The PDK used here is ASAP7 with modified .lib files: the timing, capacitance and power values were changed, while the .lef, .gds and wire RC files are unchanged. All results below are for the modified .lib, and differ from what the original PDK gives.

`src/rtl/requant_narrow_20b.sv`:
```
// Narrows signed IN_W-bit adder sums to signed OUT_W-bit activations through a
// two-stage valid/ready pipeline: rounding shift, then ReLU/saturation, with a sticky saturation counter.
module requant_narrow_20b #(
  parameter int unsigned IN_W    = 20,
  parameter int unsigned OUT_W   = 8,
  parameter int unsigned SHIFT_W = 4,
  parameter int unsigned CNT_W   = 16
) (
  input  logic               clk_i,
  input  logic               rst_ni,
  input  logic               in_valid_i,
  output logic               in_ready_o,
  input  logic [IN_W-1:0]    in_data_i,
  input  logic               in_ovf_i,
  input  logic [SHIFT_W-1:0] shift_i,
  input  logic               relu_en_i,
  output logic               out_valid_o,
  input  logic               out_ready_i,
  output logic [OUT_W-1:0]   out_data_o,
  output logic               out_sat_o,
  input  logic               clr_count_i,
  output logic [CNT_W-1:0]   sat_count_o
);

  localparam int unsigned RW = IN_W + 1;
  localparam logic signed [RW-1:0] MAXV = RW'((2 ** (OUT_W - 1)) - 1);
  localparam logic signed [RW-1:0] MINV = ~MAXV;
  localparam logic [OUT_W-1:0] OMAX = {1'b0, {(OUT_W-1){1'b1}}};
  localparam logic [OUT_W-1:0] OMIN = {1'b1, {(OUT_W-1){1'b0}}};

  logic                 r_run;
  logic                 r_s1_valid;
  logic signed [RW-1:0] r_s1_r;
  logic                 r_s1_ovf;
  logic                 r_s1_relu;
  logic                 r_s1_xmsb;
  logic                 r_s2_valid;
  logic [OUT_W-1:0]     r_out_data;
  logic                 r_out_sat;
  logic [CNT_W-1:0]     r_cnt;

  logic                 w_s1_adv;
  logic                 w_in_xfer;
  logic                 w_s2_load;
  logic                 w_out_xfer;
  logic signed [RW-1:0] w_x;
  logic signed [RW-1:0] w_rnd;
  logic signed [RW-1:0] w_sum;
  logic signed [RW-1:0] w_r;
  logic [OUT_W-1:0]     w_q;
  logic                 w_qsat;

  assign w_s1_adv   = !r_s2_valid || out_ready_i;
  assign in_ready_o = r_run && (!r_s1_valid || w_s1_adv);
  assign w_in_xfer  = in_valid_i && in_ready_o;
  assign w_s2_load  = r_s1_valid && w_s1_adv;
  assign w_out_xfer = r_s2_valid && out_ready_i;

  // Half-LSB rounding term; shifting a one left then right yields 0 for shift 0.
  assign w_x   = {in_data_i[IN_W-1], in_data_i};
  assign w_rnd = (RW'(1) << shift_i) >> 1;
  assign w_sum = w_x + w_rnd;
  assign w_r   = w_sum >>> shift_i;

  // Upstream overflow means the true sign is the inverse of the stored MSB.
  always_comb begin
    w_q    = '0;
    w_qsat = 1'b0;
    if (r_s1_ovf) begin
      w_qsat = 1'b1;
      if (r_s1_xmsb)      w_q = OMAX;
      else if (r_s1_relu) w_q = '0;
      else                w_q = OMIN;
    end else if (r_s1_relu && r_s1_r[RW-1]) begin
      w_q = '0;
    end else if (r_s1_r > MAXV) begin
      w_q    = OMAX;
      w_qsat = 1'b1;
    end else if (r_s1_r < MINV) begin
      w_q    = OMIN;
      w_qsat = 1'b1;
    end else begin
      w_q = r_s1_r[OUT_W-1:0];
    end
  end

  always_ff @(posedge clk_i or negedge rst_ni) begin
    if (!rst_ni) begin
      r_run      <= 1'b0;
      r_s1_valid <= 1'b0;
      r_s1_r     <= '0;
      r_s1_ovf   <= 1'b0;
      r_s1_relu  <= 1'b0;
      r_s1_xmsb  <= 1'b0;
    end else begin
      r_run      <= 1'b1;
      r_s1_valid <= w_in_xfer || (r_s1_valid && !w_s1_adv);
      if (w_in_xfer) begin
        r_s1_r    <= w_r;
        r_s1_ovf  <= in_ovf_i;
        r_s1_relu <= relu_en_i;
        r_s1_xmsb <= in_data_i[IN_W-1];
      end
    end
  end

  always_ff @(posedge clk_i or negedge rst_ni) begin
    if (!rst_ni) begin
      r_s2_valid <= 1'b0;
      r_out_data <= '0;
      r_out_sat  <= 1'b0;
    end else begin
      if (w_s1_adv) r_s2_valid <= r_s1_valid;
      if (w_s2_load) begin
        r_out_data <= w_q;
        r_out_sat  <= w_qsat;
      end
    end
  end

  always_ff @(posedge clk_i or negedge rst_ni) begin
    if (!rst_ni) begin
      r_cnt <= '0;
    end else if (clr_count_i) begin
      r_cnt <= '0;
    end else if (w_out_xfer && r_out_sat && (r_cnt != '1)) begin
      r_cnt <= r_cnt + CNT_W'(1);
    end
  end

  assign out_valid_o = r_s2_valid;
  assign out_data_o  = r_out_data;
  assign out_sat_o   = r_out_sat;
  assign sat_count_o = r_cnt;

endmodule
```
`config.mk`:
```
export PLATFORM = asap7
export DESIGN_NAME = requant_narrow_20b
export DESIGN_NICKNAME = d
export VERILOG_FILES = /design/src/rtl/requant_narrow_20b.sv
export SDC_FILE = /design/constraint.sdc
export NUM_CORES = 1
export LEC_CHECK = 0
export BC_NLDM_LIB_FILES = /design/modified/asap7sc7p5t_AO_RVT_FF_nldm_211120.lib /design/modified/asap7sc7p5t_INVBUF_RVT_FF_nldm_220122.lib /design/modified/asap7sc7p5t_OA_RVT_FF_nldm_211120.lib /design/modified/asap7sc7p5t_SIMPLE_RVT_FF_nldm_211120.lib /design/modified/asap7sc7p5t_SEQ_RVT_FF_nldm_220123.lib
export BUFFER_PORTS_ARGS = -buffer_cell BUFx2_ASAP7_75t_R
export CAP_MARGIN = 5
export CORE_MARGIN = 1
export CORE_UTILIZATION = 39
export CORNER = BC
export CTS_CLUSTER_DIAMETER = 8
export DETAILED_ROUTE_END_ITERATION = 7
export PLACE_DENSITY_LB_ADDON = 0.3
export SLEW_MARGIN = 20
export SYNTH_ARGS = -nofsm -noshare
export SYNTH_HDL_FRONTEND = slang
export SYNTH_SLANG_ARGS = --single-unit
```
`constraint.sdc`:
```
# times in ps, capacitances in fF
create_clock -name clk_i -period 1650 [get_ports clk_i]
set_clock_uncertainty 5 [all_clocks]
set_input_delay 165 -clock clk_i [delete_from_list [all_inputs] [get_ports clk_i]]
set_output_delay 165 -clock clk_i [all_outputs]
set_load 2 [all_outputs]
```
`asap7_excerpts/config.mk`:
```
# Some lines of asap7/config.mk
# A value set with ?= is a default, which the design's own settings replace.
export DONT_USE_CELLS          = *x1p*_ASAP7* *xp*_ASAP7*
export DONT_USE_CELLS          += SDF* ICG*
export PLACE_DENSITY ?= 0.60
export MIN_ROUTING_LAYER       ?= M2
export MIN_CLK_ROUTING_LAYER   ?= M4
export MAX_ROUTING_LAYER       ?= M7
```
`asap7_excerpts/tech.lef`:
```
# Some lines of asap7/lef/asap7_tech_1x_201209.lef
LAYER M2
  TYPE ROUTING ;
  DIRECTION HORIZONTAL ;
  WIDTH 0.018 ;
  PITCH 0.045 0.036 ;
END M2
LAYER M3
  TYPE ROUTING ;
  DIRECTION VERTICAL ;
  PITCH 0.036 ;
  WIDTH 0.018 ;
END M3
LAYER M4
  TYPE ROUTING ;
  DIRECTION HORIZONTAL ;
  PITCH 0.048 ;
  WIDTH 0.024 ;
END M4
LAYER M5
  TYPE ROUTING ;
  DIRECTION VERTICAL ;
  PITCH 0.048 ;
  WIDTH 0.024 ;
END M5
LAYER M6
  TYPE ROUTING ;
  DIRECTION HORIZONTAL ;
  PITCH 0.064 ;
  WIDTH 0.032 ;
END M6
LAYER M7
  TYPE ROUTING ;
  DIRECTION VERTICAL ;
  PITCH 0.064 ;
  WIDTH 0.032 ;
  TYPE ROUTING ;
  DIRECTION VERTICAL ;
END M7
# Some lines of asap7/lef/asap7sc7p5t_28_R_1x_220121a.lef
SITE asap7sc7p5t
  CLASS CORE ;
  SIZE 0.054 BY 0.270 ;
END asap7sc7p5t
```
`asap7_excerpts/setRC.tcl`:
```
# Some lines of asap7/setRC.tcl
# Resistance in kohm and capacitance in fF, per um of wire. Final timing uses extracted values instead.
set_layer_rc -layer M2 -resistance 4.62311E-02 -capacitance 1.84542E-01
set_layer_rc -layer M3 -resistance 3.63251E-02 -capacitance 1.53955E-01
set_layer_rc -layer M4 -resistance 2.03083E-02 -capacitance 1.89434E-01
set_layer_rc -layer M5 -resistance 1.93005E-02 -capacitance 1.71593E-01
set_layer_rc -layer M6 -resistance 1.18619E-02 -capacitance 1.76146E-01
set_layer_rc -layer M7 -resistance 1.25311E-02 -capacitance 1.47030E-01
set_wire_rc -signal -resistance 3.23151E-02 -capacitance 1.73323E-01
set_wire_rc -clock -resistance 5.13971E-02 -capacitance 1.44549E-01
```
`asap7_excerpts/modified/cells.lib`:
```
/* modified .lib (not the original values) */
/* An excerpt, not the whole library; the values are the modified ones that the flow read. Cells:
   for some kinds of gate, the type with the most total area after synthesis of run 1. It also
   covers part of the worst setup path after synthesis of run 1. Some of that path's arcs have their
   delay table, with only the index points near the path's slews and loads. Where several tables fit
   an arc's edges, the slowest sets its delay; tables that set no delay on this path are left out.
   The other tables are samples, cut to their first index points. Units and nominal conditions, the
   same in each file, are given once. Other cells, attributes and tables are omitted. */
/* /design/modified/asap7sc7p5t_AO_RVT_FF_nldm_211120.lib (modified) */
library (asap7sc7p5t_AO_RVT_FF_nldm_211120) {
  delay_model : table_lookup;
  capacitive_load_unit (1,ff);
  leakage_power_unit : "1pW";
  time_unit : "1ps";
  voltage_unit : "1V";
  nom_voltage : 0.77;
  lu_table_template (delay_template_7x7_x1) {
    variable_1 : input_net_transition;
    variable_2 : total_output_net_capacitance;
  }
  power_lut_template (power_template_7x7_x1) {
    variable_1 : input_transition_time;
    variable_2 : total_output_net_capacitance;
  }
  cell (AO21x1_ASAP7_75t_R) {
    area : 0.08748;
    leakage_power () {
      value : 128.764;
    }
    pin (Y) {
      direction : output;
      function : "(A1 * A2) + (B)";
      internal_power () {
        related_pin : "B";
        when : "(!A1 * !A2)";
        rise_power (power_template_7x7_x1) {
          index_1 ("5, 10");
          index_2 ("0.72, 1.44");
          values ( \
            "0.169406, 0.177375", \
            "0.161272, 0.167829" \
          );
        }
      }
    }
    pin (A1) {
      direction : input;
      capacitance : 0.688209;
    }
    pin (A2) {
      direction : input;
      capacitance : 0.703932;
    }
    pin (B) {
      direction : input;
      capacitance : 0.704254;
    }
  }
  cell (AO221x2_ASAP7_75t_R) {
    area : 0.16038;
    pin (Y) {
      direction : output;
      function : "(A1 * A2) + (B1 * B2) + (C)";
      timing () {
        related_pin : "B2";
        timing_sense : positive_unate;
        timing_type : combinational;
        when : "(A1 * !A2 * B1 * !C)";
        cell_rise (delay_template_7x7_x1) {
          index_1 ("10, 20");
          index_2 ("2.88, 5.76");
          values ( \
            "42.7642, 51.2211", \
            "46.0173, 54.4853" \
          );
        }
      }
    }
    pin (A1) {
      direction : input;
      capacitance : 0.581578;
    }
    pin (A2) {
      direction : input;
      capacitance : 0.543266;
    }
    pin (B1) {
      direction : input;
      capacitance : 0.633398;
    }
    pin (B2) {
      direction : input;
      capacitance : 0.596215;
    }
    pin (C) {
      direction : input;
      capacitance : 0.592738;
    }
  }
}
/* /design/modified/asap7sc7p5t_INVBUF_RVT_FF_nldm_220122.lib (modified) */
library (asap7sc7p5t_INVBUF_RVT_FF_nldm_211120) {
  lu_table_template (delay_template_7x7_x1) {
    variable_1 : input_net_transition;
    variable_2 : total_output_net_capacitance;
  }
  cell (BUFx2_ASAP7_75t_R) {
    area : 0.0729;
    leakage_power () {
      value : 95.6765;
    }
    pin (Y) {
      direction : output;
      function : "A";
    }
    pin (A) {
      direction : input;
      capacitance : 0.502027;
    }
  }
  cell (BUFx6f_ASAP7_75t_R) {
    area : 0.1458;
    pin (Y) {
      direction : output;
      function : "A";
      timing () {
        related_pin : "A";
        timing_sense : positive_unate;
        timing_type : combinational;
        cell_rise (delay_template_7x7_x1) {
          index_1 ("10, 20, 40");
          index_2 ("2.88, 5.76, 11.52");
          values ( \
            "23.7247, 26.8683, 32.2846", \
            "28.4401, 31.6202, 37.0599", \
            "34.9003, 38.1694, 43.7455" \
          );
        }
      }
    }
    pin (A) {
      direction : input;
      capacitance : 1.15985;
    }
  }
  cell (INVx1_ASAP7_75t_R) {
    area : 0.04374;
    leakage_power () {
      value : 31.6377;
    }
    pin (Y) {
      direction : output;
      function : "!A";
      timing () {
        related_pin : "A";
        timing_sense : negative_unate;
        timing_type : combinational;
        cell_rise (delay_template_7x7_x1) {
          index_1 ("5, 10");
          index_2 ("0.72, 1.44");
          values ( \
            "8.70022, 12.0084", \
            "11.1761, 14.8254" \
          );
        }
      }
    }
    pin (A) {
      direction : input;
      capacitance : 0.683716;
    }
  }
}
/* /design/modified/asap7sc7p5t_OA_RVT_FF_nldm_211120.lib (modified) */
library (asap7sc7p5t_OA_RVT_FF_nldm_211120) {
  lu_table_template (delay_template_7x7_x1) {
    variable_1 : input_net_transition;
    variable_2 : total_output_net_capacitance;
  }
  cell (OA21x2_ASAP7_75t_R) {
    area : 0.10206;
    leakage_power () {
      value : 139.704;
    }
    pin (Y) {
      direction : output;
      function : "(A1 * B) + (A2 * B)";
    }
    pin (A1) {
      direction : input;
      capacitance : 0.723478;
    }
    pin (A2) {
      direction : input;
      capacitance : 0.758733;
    }
    pin (B) {
      direction : input;
      capacitance : 0.744496;
    }
  }
  cell (OA33x2_ASAP7_75t_R) {
    area : 0.1458;
    pin (Y) {
      direction : output;
      function : "(A1 * B1) + (A1 * B2) + (A1 * B3) + (A2 * B1) + (A2 * B2) + (A2 * B3) + (A3 * B1) + (A3 * B2) + (A3 * B3)";
      timing () {
        related_pin : "A2";
        timing_sense : positive_unate;
        timing_type : combinational;
        when : "(!A1 * !A3 * B1 * !B2 * !B3)";
        cell_rise (delay_template_7x7_x1) {
          index_1 ("10, 20, 40");
          index_2 ("1.44, 2.88");
          values ( \
            "24.7736, 28.036", \
            "27.1684, 30.4213", \
            "31.2039, 34.5131" \
          );
        }
      }
    }
    pin (A1) {
      direction : input;
      capacitance : 0.676881;
    }
    pin (A2) {
      direction : input;
      capacitance : 0.642806;
    }
    pin (A3) {
      direction : input;
      capacitance : 0.717844;
    }
    pin (B1) {
      direction : input;
      capacitance : 0.717019;
    }
    pin (B2) {
      direction : input;
      capacitance : 0.694292;
    }
    pin (B3) {
      direction : input;
      capacitance : 0.759194;
    }
  }
}
/* /design/modified/asap7sc7p5t_SIMPLE_RVT_FF_nldm_211120.lib (modified) */
library (asap7sc7p5t_SIMPLE_RVT_FF_nldm_250407) {
  lu_table_template (delay_template_7x7) {
    variable_1 : input_net_transition;
    variable_2 : total_output_net_capacitance;
  }
  power_lut_template (power_template_7x7) {
    variable_1 : input_transition_time;
    variable_2 : total_output_net_capacitance;
  }
  cell (AND2x2_ASAP7_75t_R) {
    area : 0.08748;
    cell_leakage_power : 144.395;
    leakage_power () {
      value : 144.395;
    }
    pin (Y) {
      direction : output;
      function : "(A * B)";
    }
    pin (A) {
      direction : input;
      capacitance : 0.639046;
    }
    pin (B) {
      direction : input;
      capacitance : 0.652022;
    }
  }
  cell (AND4x1_ASAP7_75t_R) {
    area : 0.10206;
    pin (Y) {
      direction : output;
      function : "(A * B * C * D)";
      timing () {
        related_pin : "D";
        timing_sense : positive_unate;
        timing_type : combinational;
        cell_rise (delay_template_7x7) {
          index_1 ("5, 10");
          index_2 ("1.44, 2.88, 5.76");
          values ( \
            "38.5959, 46.2464, 59.5107", \
            "39.5348, 47.1756, 60.445" \
          );
        }
      }
    }
    pin (A) {
      direction : input;
      capacitance : 0.743077;
    }
    pin (B) {
      direction : input;
      capacitance : 0.693661;
    }
    pin (C) {
      direction : input;
      capacitance : 0.691685;
    }
    pin (D) {
      direction : input;
      capacitance : 0.711963;
    }
  }
  cell (FAx1_ASAP7_75t_R) {
    area : 0.20412;
    cell_leakage_power : 260.32;
    leakage_power () {
      value : 260.32;
    }
    pin (CON) {
      direction : output;
      function : "(!A * !B) + (!A * !CI) + (!B * !CI)";
      timing () {
        related_pin : "B";
        timing_sense : negative_unate;
        timing_type : combinational;
        when : "(!A * CI)";
        cell_rise (delay_template_7x7) {
          index_1 ("20, 40, 80");
          index_2 ("1.44, 2.88, 5.76");
          values ( \
            "26.3986, 35.0514, 52.0081", \
            "33.1683, 42.17, 59.1865", \
            "42.8886, 54.4724, 73.7285" \
          );
        }
      }
    }
    pin (SN) {
      direction : output;
      function : "(A * B * !CI) + (A * !B * CI) + (!A * B * CI) + (!A * !B * !CI)";
    }
    pin (A) {
      direction : input;
      capacitance : 2.53367;
    }
    pin (B) {
      direction : input;
      capacitance : 2.78006;
    }
    pin (CI) {
      direction : input;
      capacitance : 2.0476;
    }
  }
  cell (NAND2x1_ASAP7_75t_R) {
    area : 0.08748;
    cell_leakage_power : 102.962;
    leakage_power () {
      value : 102.962;
    }
    pin (Y) {
      direction : output;
      function : "(!A) + (!B)";
      timing () {
        related_pin : "A";
        timing_sense : negative_unate;
        timing_type : combinational;
        cell_rise (delay_template_7x7) {
          index_1 ("5, 10");
          index_2 ("0.72, 1.44, 2.88");
          values ( \
            "10.7794, 13.5625, 18.9725", \
            "13.0576, 15.8574, 21.3043" \
          );
        }
      }
    }
    pin (A) {
      direction : input;
      capacitance : 1.1653;
    }
    pin (B) {
      direction : input;
      capacitance : 1.16699;
    }
  }
  cell (NOR2x1_ASAP7_75t_R) {
    area : 0.08748;
    cell_leakage_power : 72.4792;
    leakage_power () {
      value : 72.4792;
    }
    pin (Y) {
      direction : output;
      function : "(!A * !B)";
      timing () {
        related_pin : "A";
        timing_sense : negative_unate;
        timing_type : combinational;
        cell_rise (delay_template_7x7) {
          index_1 ("5, 10");
          index_2 ("0.72, 1.44");
          values ( \
            "8.23732, 10.5307", \
            "9.71692, 12.0835" \
          );
        }
      }
    }
    pin (A) {
      direction : input;
      capacitance : 1.28554;
    }
    pin (B) {
      direction : input;
      capacitance : 1.30294;
    }
  }
  cell (OR3x1_ASAP7_75t_R) {
    area : 0.08748;
    cell_leakage_power : 107.754;
    leakage_power () {
      value : 107.754;
    }
    pin (Y) {
      direction : output;
      function : "(A) + (B) + (C)";
      timing () {
        related_pin : "A";
        timing_sense : positive_unate;
        timing_type : combinational;
        cell_fall (delay_template_7x7) {
          index_1 ("40, 80");
          index_2 ("0.72, 1.44, 2.88");
          values ( \
            "38.7385, 42.5919, 48.9713", \
            "48.4076, 52.339, 58.7638" \
          );
        }
      }
    }
    pin (A) {
      direction : input;
      capacitance : 0.601399;
    }
    pin (B) {
      direction : input;
      capacitance : 0.564132;
    }
    pin (C) {
      direction : input;
      capacitance : 0.594567;
    }
  }
  cell (TIEHIx1_ASAP7_75t_R) {
    area : 0.04374;
    cell_leakage_power : 1.53078;
    leakage_power () {
      value : 1.53078;
    }
    pin (H) {
      direction : output;
      function : "1";
    }
  }
  cell (XNOR2x2_ASAP7_75t_R) {
    area : 0.16038;
    cell_leakage_power : 322.623;
    leakage_power () {
      value : 322.623;
    }
    pin (Y) {
      direction : output;
      function : "(A * B) + (!A * !B)";
      timing () {
        related_pin : "A";
        timing_sense : non_unate;
        timing_type : combinational;
        cell_rise (delay_template_7x7) {
          index_1 ("5, 10");
          index_2 ("1.44, 2.88");
          values ( \
            "22.1868, 24.6129", \
            "23.423, 25.8549" \
          );
        }
      }
      internal_power () {
        related_pin : "B";
        rise_power (power_template_7x7) {
          index_1 ("5, 10");
          index_2 ("1.44, 2.88, 5.76");
          values ( \
            "1.78095, 1.80906, 1.83291", \
            "1.76394, 1.79036, 1.81567" \
          );
        }
      }
    }
    pin (A) {
      direction : input;
      capacitance : 1.2554;
    }
    pin (B) {
      direction : input;
      capacitance : 1.17663;
    }
  }
}
/* /design/modified/asap7sc7p5t_SEQ_RVT_FF_nldm_220123.lib (modified) */
library (asap7sc7p5t_SEQ_RVT_FF_nldm_220123) {
  lu_table_template (delay_template_7x7) {
    variable_1 : input_net_transition;
    variable_2 : total_output_net_capacitance;
  }
  power_lut_template (passive_power_template_7x1) {
    variable_1 : input_transition_time;
  }
  cell (DFFASRHQNx1_ASAP7_75t_R) {
    area : 0.37908;
    leakage_power () {
      value : 244.059;
    }
    pin (QN) {
      direction : output;
      function : "IQN";
      timing () {
        related_pin : "CLK";
        timing_sense : non_unate;
        timing_type : rising_edge;
        cell_rise (delay_template_7x7) {
          index_1 ("5, 10");
          index_2 ("0.72, 1.44");
          values ( \
            "48.0271, 52.6185", \
            "49.9967, 54.6013" \
          );
        }
      }
    }
    pin (CLK) {
      direction : input;
      capacitance : 0.483026;
      internal_power () {
        when : "(!D * !RESETN * !SETN * !QN)";
        rise_power (passive_power_template_7x1) {
          index_1 ("5, 10");
          values ( \
            "0.43485, 0.428558" \
          );
        }
      }
    }
    pin (D) {
      direction : input;
      capacitance : 0.598492;
    }
    pin (RESETN) {
      direction : input;
      capacitance : 0.770793;
    }
    pin (SETN) {
      direction : input;
      capacitance : 1.11788;
    }
    ff (IQN,IQNN) {
      clear : "!SETN";
      clocked_on : "CLK";
      next_state : "!D";
      preset : "!RESETN";
    }
  }
}
```
Results with the modified .lib:
## Use of the excerpt's cells after synthesis of run 1

Instances and area:

| cell | number | total area (µm²) |
|---|---|---|
| DFFASRHQNx1 | 51 | 19.333 |
| XNOR2x2 | 30 | 4.811 |
| AO21x1 | 53 | 4.636 |
| AND2x2 | 49 | 4.287 |
| OA21x2 | 39 | 3.980 |
| NAND2x1 | 36 | 3.149 |
| INVx1 | 69 | 3.018 |
| OR3x1 | 29 | 2.537 |
| BUFx2 | 34 | 2.479 |
| AND4x1 | 14 | 1.429 |
| NOR2x1 | 15 | 1.312 |
| BUFx6f | 4 | 0.583 |
| OA33x2 | 2 | 0.292 |
| FAx1 | 1 | 0.204 |
| AO221x2 | 1 | 0.160 |
| TIEHIx1 | 1 | 0.044 |
| types not in the excerpt (33) | 244 | 29.714 |
| total | 672 | 81.969 |

## Worst setup path after synthesis of run 1, arc by arc

OpenSTA, ideal clock, no wires.

| launch | value |
|---|---|
| path type | in2reg |
| arrival at the input port | 165.0 ps |

Arcs:

| cell | arc | edge in and out | input transition (ps) | fanout | load capacitance (fF) | arc delay (ps) |
|---|---|---|---|---|---|---|
| BUFx12f | A->Y | fall->fall | 0.0 | 10 | 11.70 | 23.1 |
| BUFx3 | A->Y | fall->fall | 17.5 | 10 | 7.44 | 40.6 |
| BUFx2 | A->Y | fall->fall | 29.0 | 10 | 7.44 | 52.9 |
| BUFx2 | A->Y | fall->fall | 40.5 | 10 | 8.41 | 60.4 |
| OR3x1 | A->Y | fall->fall | 45.4 | 1 | 2.78 | 49.8 |
| FAx1 | B->CON | fall->rise | 28.2 | 3 | 2.43 | 35.2 |
| AND2x2 | B->Y | rise->rise | 51.1 | 2 | 1.63 | 37.6 |
| AO221x2 | B2->Y | rise->rise | 16.0 | 4 | 3.46 | 46.4 |
| AO211x2 | A1->Y | rise->rise | 29.7 | 1 | 0.74 | 45.4 |
| OA21x2 | B->Y | rise->rise | 13.6 | 5 | 4.68 | 28.1 |
| AO221x1 | B2->Y | rise->rise | 22.4 | 1 | 1.16 | 37.1 |
| BUFx6f | A->Y | rise->rise | 21.9 | 7 | 5.42 | 31.8 |
| AND2x2 | B->Y | rise->rise | 17.1 | 5 | 5.44 | 38.3 |
| OA33x2 | A2->Y | rise->rise | 32.4 | 1 | 0.71 | 28.0 |
| AND4x1 | D->Y | rise->rise | 9.8 | 4 | 2.49 | 45.1 |
| AO221x1 | A2->Y | rise->rise | 33.0 | 1 | 0.74 | 43.3 |
| OA21x2 | B->Y | rise->rise | 17.9 | 1 | 0.60 | 20.8 |

| end of the path | value |
|---|---|
| arrival | 829.2 ps |
| data required time | 1625.7 ps |
| path slack | 796.5 ps |

Results with the modified .lib:
==> impl_metrics.yaml, run 1 <==
run:
  cap_violations: 0
logic_synthesis:
  synthCells: 672
  synth_area_leader_cell: "DFFASRHQNx1"
  ys.flop_type: "DFFASRHQNx1"
  synthArstFlopShare_pct: 100
  synth_top_area_share_pct: 23.6
  syn_avg_cell_area_um2: 0.122
  yosysSeqAreaShare_pct: 23.6
  synth_area_um2: 82.0
  synth.distinct_cells: 49
  ys_seq_elements: 51
  synth_area_leaders: "DFFASRHQNx1, XNOR2x2, AO21x1"
  ys_warn_count: 1
floorplanning:
  die_w_um: 16.5
  die_y_um: 16.5
  core-area_um2: 206
  rows: 53
  die_area_um2: 272
  start_util_pct: 39.7
  pin_count: 58
power:
  power_density_nw_per_um2: 1910
  ir_drop_uv: 665
  comb_power_share_pct: 46.3
  seqPwrFrac_pct: 39.5
  clockPowerShare_pct: 14.2
  p_sw_mw: 0.0568
  switching_share_pct: 33.6
  finalPower_mw: 0.169
  internal_power_mw: 0.112
  p_leak_nw: 71.9
clocking:
  cts_made_buffers: 5
  holdBufCountCts: 0
  clock-sinks: 51
  clockBufferDepth: 2
  cts_tree: "done"
  htreeDepth: 2
  clk_latency_ps: 83
  clk_pin_slew_ps: 33
  cts.repair.resized: 0
  cts_setup_buffers: 0
  cts_root_buf: "BUFx4"
timing:
  setup_viol: 0
  drv_slew: 0
  fin_crit_sh_pct: 55.6
  min_period_ps: 918
  fin_tns_setup_ps: 0
  relSlewSlack_pct: 34.7
  timing.fmax_mhz: 1090
  rsz0062_at_grt: "false"
  fin_hold_ws_ps: 47.2
  worst_slew_pin_slew_ps: 209
  hold_viol: 0
  setup_ws_ps: 732
placement:
  gp_congestion: 0.549
  dp_cells: 836
  hpwl_mm: 1.38
  dpl_cell_area_um2: 86.9
  place_ws_ps: 655
  port_buffers: 57
route:
  drt_wl_total_mm: 1.86
  wl_m3_um: 962
  routed-wl-m4_um: 160
  postRouteAntennaNets: 0
  viasPerCell: 7.71
  first_pass_iters: 4
  drtIter0Drc: 227
  drcViolationCount: 0
  routedWlPerCell_um: 2.20
  vias: 6515
  wl_m2_um: 696
global_route:
  grt.total_usage_pct: 8.23
  grt_pass1_wl_mm: 2.94
  grt_pass1_vias: 5910
  grt_max_degree: 58
  grt.overflow.total: 0
final_layout:
  fin_nets: 771
  diodes: 0
  final_area_um2: 88.2
  final_core_util_pct: 42.7
  final_cells: 845
  final_common_cell: "INVx1"
  final_cell_mix: "INVx1, BUFx2, AO21x1"
  drive_above_1_share_pct: 35.5
  area_growth_pct: 7.59
setup_path:
  cp_max_fo: 47
  worstPathRequired_ps: 1711
  startpoint: "shift_i[1]"
  cp-end-kind: "flop"
  critical_path_class: "in -> reg"
  r2r-start: "sat_count_o[8]"
  worstSetupStartpointType: "primary input"
  critPathArrivalTime_ps: 979
run_status:
  outcome: "finished, final reports clean"
worst_hold_path:
  hold_path_startpoint: "r_s1_valid"
  hp-class: "reg -> reg"
## routing by layer
metal  up-vias  global-route usage, %  part of all wire (%)
M1        2505                      -                     -
M2        3592                   19.3                    37
M3         383                   17.8                    52
M4          35                   1.13                   8.6
M5           0                   1.44                   2.0
M6           0                      0                     0
M7           -                      0                     0
## critical path, cell delays in order
cell and delay, ps:
BUFx2 20, BUFx3 84, INVx2 142, AND3x1 65
NAND2x1 21, FAx1 39, AND2x2 39, AO221x2 48
AO211x2 50, OA21x2 30, AO221x1 64, AND2x2 53
OA33x2 29, AND4x1 48, AO221x1 46, OA21x2 22
## synthesized netlist by cell type (4+ instances only)
cell type and number:
AO221x1 22, BUFx2 34, INVx1 69, AOI21x1 8, AND4x1 14, BUFx3 10, BUFx4f 4, OAI21x1 15
OR3x1 29, OA211x2 26, XNOR2x2 30, OR2x2 22, OR4x1 15, AND2x2 49, NAND2x1 36, AOI211x1 7
AO32x1 9, AOI221x1 6, DFFASRHQNx1 51, AND3x1 41, OA31x2 4, AND5x1 6, AOI22x1 10, BUFx6f 4
NOR2x1 15, OA21x2 39, NOR3x1 4, OR5x1 5, AO21x1 53
## flip-flops by register name, indices dropped and copies added, names as in the netlist
register / cells
r_s1_valid: 1
out_data_o: 8
out_valid_o: 1
r_s1_ovf: 1
out_sat_o: 1
r_run: 1
sat_count_o: 16
r_s1_r: 20
r_s1_xmsb: 1
r_s1_relu: 1
## final timing paths
check / to / slack [ps] / depth (start not counted)
worst max-delay path: r_s1_r[11] / 732 / 16
max in group asynchronous: r_s1_r[17] / 1461 / 2
min in group asynchronous: sat_count_o[8] / 128 / 2
worst max register to register: sat_count_o[14] / 1224 / 9
worst min-delay path: out_valid_o / 47 / 1
worst min register to register: out_valid_o / 47 / 1
## power groups by stage
stage / registers [mW] / logic (mW) / clock network, mW
6_report: 0.0667 / 0.0782 / 0.0239
5_1_grt: 0.0673 / 0.0816 / 0.0257
3_5_place_dp: 0.0683 / 0.0778 / 0
2_1_floorplan: 0.0667 / 0.0681 / 0
4_1_cts: 0.0667 / 0.0779 / 0.0246
3_3_place_gp: 0.0681 / 0.0773 / 0
## final cells by class
cell class                      instances  area, um2
Clock inverter                          1     0.0583
Clock buffer                            6      0.627
Sequential cell                        51       19.3
Timing Repair Buffer                   63       5.15
Inverter                               73       3.28
Tap cell                              106       3.09
Fill cell                            1065        118
Tie cell                               52       2.27
Multi-Input combinational cell        493       54.4
## kinds of logic (layout without fill, tap and decap cells)
group	after synthesis	count (layout)	share of synthesized area, %
AO/OA/AOI/OAI	218	218	32.3
XOR/XNOR	31	31	6.07
adder cells (fa/ha/maj)	1	1	0.249
buffers and inverters	127	143	10.0
flip-flops	51	51	23.6
other	1	52	0.0534
AND/OR/NAND/NOR	243	243	27.7
No activity file was read; power rests on OpenSTA's default activity.
==> run 2, diff against run 1 <==
==> constraint.sdc (replaced) <==
# times in ps, capacitances in fF
create_clock -name clk_i -period 765 [get_ports clk_i]
set_clock_uncertainty 5 [all_clocks]
set_input_delay 76.5 -clock clk_i [delete_from_list [all_inputs] [get_ports clk_i]]
set_output_delay 76.5 -clock clk_i [all_outputs]
set_load 2 [all_outputs]
Results with the modified .lib:
==> impl_metrics.yaml, run 2 (same netlist as run 1, synthesis figures left out) <==
run_status:
  outcome: "finished, final reports clean"
final_layout:
  diodes: 0
  final_cell_mix: "INVx1, BUFx2, AO21x1"
  final_cells: 849
  drive_above_1_share_pct: 35.8
  final_core_util_pct: 42.8
  top_register: "r_s1_r"
  area_growth_pct: 7.65
  final_area_um2: 88.2
  largest_reg_flops: 20
  fill_cells: 1082
  fin_nets: 774
  final_common_cell: "INVx1"
setup_path:
  worstPathRequired_ps: 827
  critical_path_class: "in -> reg"
  worstSetupStartpointType: "primary input"
  cp-end-kind: "flop"
  r2r-start: "sat_count_o[8]"
  r2r_slack_ps: 342
  cp_max_fo: 16
  critPathArrivalTime_ps: 693
  r2r_cells: 9
  timing.rr.end: "sat_count_o[14]"
timing:
  fin_tns_setup_ps: 0
  setup_viol: 0
  timing.fmax_mhz: 1580
  fin_hold_ws_ps: 4.82
  min_period_ps: 631
  relSlewSlack_pct: 34.9
  hold_viol: 0
  drv_slew: 0
  fin_crit_sh_pct: 82.5
  rsz0062_at_grt: "false"
  worst_slew_pin_slew_ps: 208
clocking:
  clk_latency_ps: 84
  cts_made_buffers: 5
  cts.repair.resized: 0
  clockBufferDepth: 2
  holdBufCountCts: 0
  htreeDepth: 2
  cts_tree: "done"
  clk_pin_slew_ps: 37
  cts_root_buf: "BUFx4"
  clock-sinks: 51
  cts_setup_buffers: 0
placement:
  dpl_cell_area_um2: 87.4
  port_buffers: 57
  hpwl_mm: 1.45
  gp_congestion: 0.581
  dp_cells: 841
route:
  first_pass_iters: 4
  vias: 6649
  viasPerCell: 7.83
  drtIter0Drc: 124
  routedWlPerCell_um: 2.26
  drt_wl_total_mm: 1.92
  drcViolationCount: 0
  postRouteAntennaNets: 0
run:
  cap_violations: 0
floorplanning:
  pin_count: 58
  core-area_um2: 206
  die_y_um: 16.5
  die_w_um: 16.5
  rows: 53
  die_area_um2: 272
  start_util_pct: 39.7
global_route:
  grt.overflow.total: 0
  grt.total_usage_pct: 8.47
  grt_pass1_vias: 6117
  grt_max_degree: 52
  grt_pass1_wl_mm: 3.03
worst_hold_path:
  hp-class: "in -> reg"
  hold_path_depth: 2
  whs_endpoint: "sat_count_o[4]"
  hold_path_startpoint: "clr_count_i"
power:
  p_leak_nw: 71.8
  ir_drop_uv: 1470
  power_density_nw_per_um2: 4180
run 2: worst max-delay path, stage by stage:
cell     delay, ps
BUFx2           66
AND3x1          61
NAND2x1         20
FAx1            35
AND2x2          39
AO221x2         48
AO211x2         49
OA21x2          30
AO221x1         66
AND2x2          54
OA33x2          29
AND4x1          47
AO221x1         46
OA21x2          22
run 2: stage by stage:
step                total power, mW  worst slack [ps]
floorplan                     0.291              6.62
global placement              0.313              61.5
detailed placement            0.315              54.0
CTS                           0.369               141
global route                  0.380               123
finish                        0.369               134
run 2: how the worst max path moves through the flow:
stage | start | end | slack, ps | depth (start not counted)
detailed placement | shift_i[0] | r_s1_r[11] | 54 | 14
finish | shift_i[0] | r_s1_r[11] | 134 | 14
global route | shift_i[0] | r_s1_r[11] | 123 | 14
CTS | shift_i[0] | r_s1_r[11] | 141 | 14
floorplan | shift_i[1] | r_s1_r[11] | 7 | 18
global placement | shift_i[0] | r_s1_r[11] | 62 | 14
run 2: cell type report:
cell class | count | area, um2 | share of cell area [%]
clock buffer | 8 | 0.816 | 0.925
inverter | 73 | 3.28 | 3.72
multi-input combinational | 493 | 54.4 | 61.6
sequential | 51 | 19.3 | 21.9
tap | 106 | 3.09 | 3.50
tie | 52 | 2.27 | 2.58
timing repair buffer | 66 | 5.06 | 5.73
run 2: where the power goes:
group | switching [mW] | internal [mW] | leakage (nW)
Sequential | 0.0146 | 0.129 | 7.36
Combinational | 0.0792 | 0.0888 | 63.8
Clock | 0.0298 | 0.0274 | 0.658
Total | 0.124 | 0.245 | 71.8
run 2: metal layers:
| layer | share of wire, % | wire (um) | GRT usage, % |
|---|---|---|---|
| M7 | 0 | 0 | 0 |
| M6 | 0 | 0 | 0 |
| M5 | 2.1 | 40 | 1.41 |
| M4 | 8.6 | 164 | 1.47 |
| M3 | 52 | 993 | 18.7 |
| M2 | 37 | 719 | 19.2 |
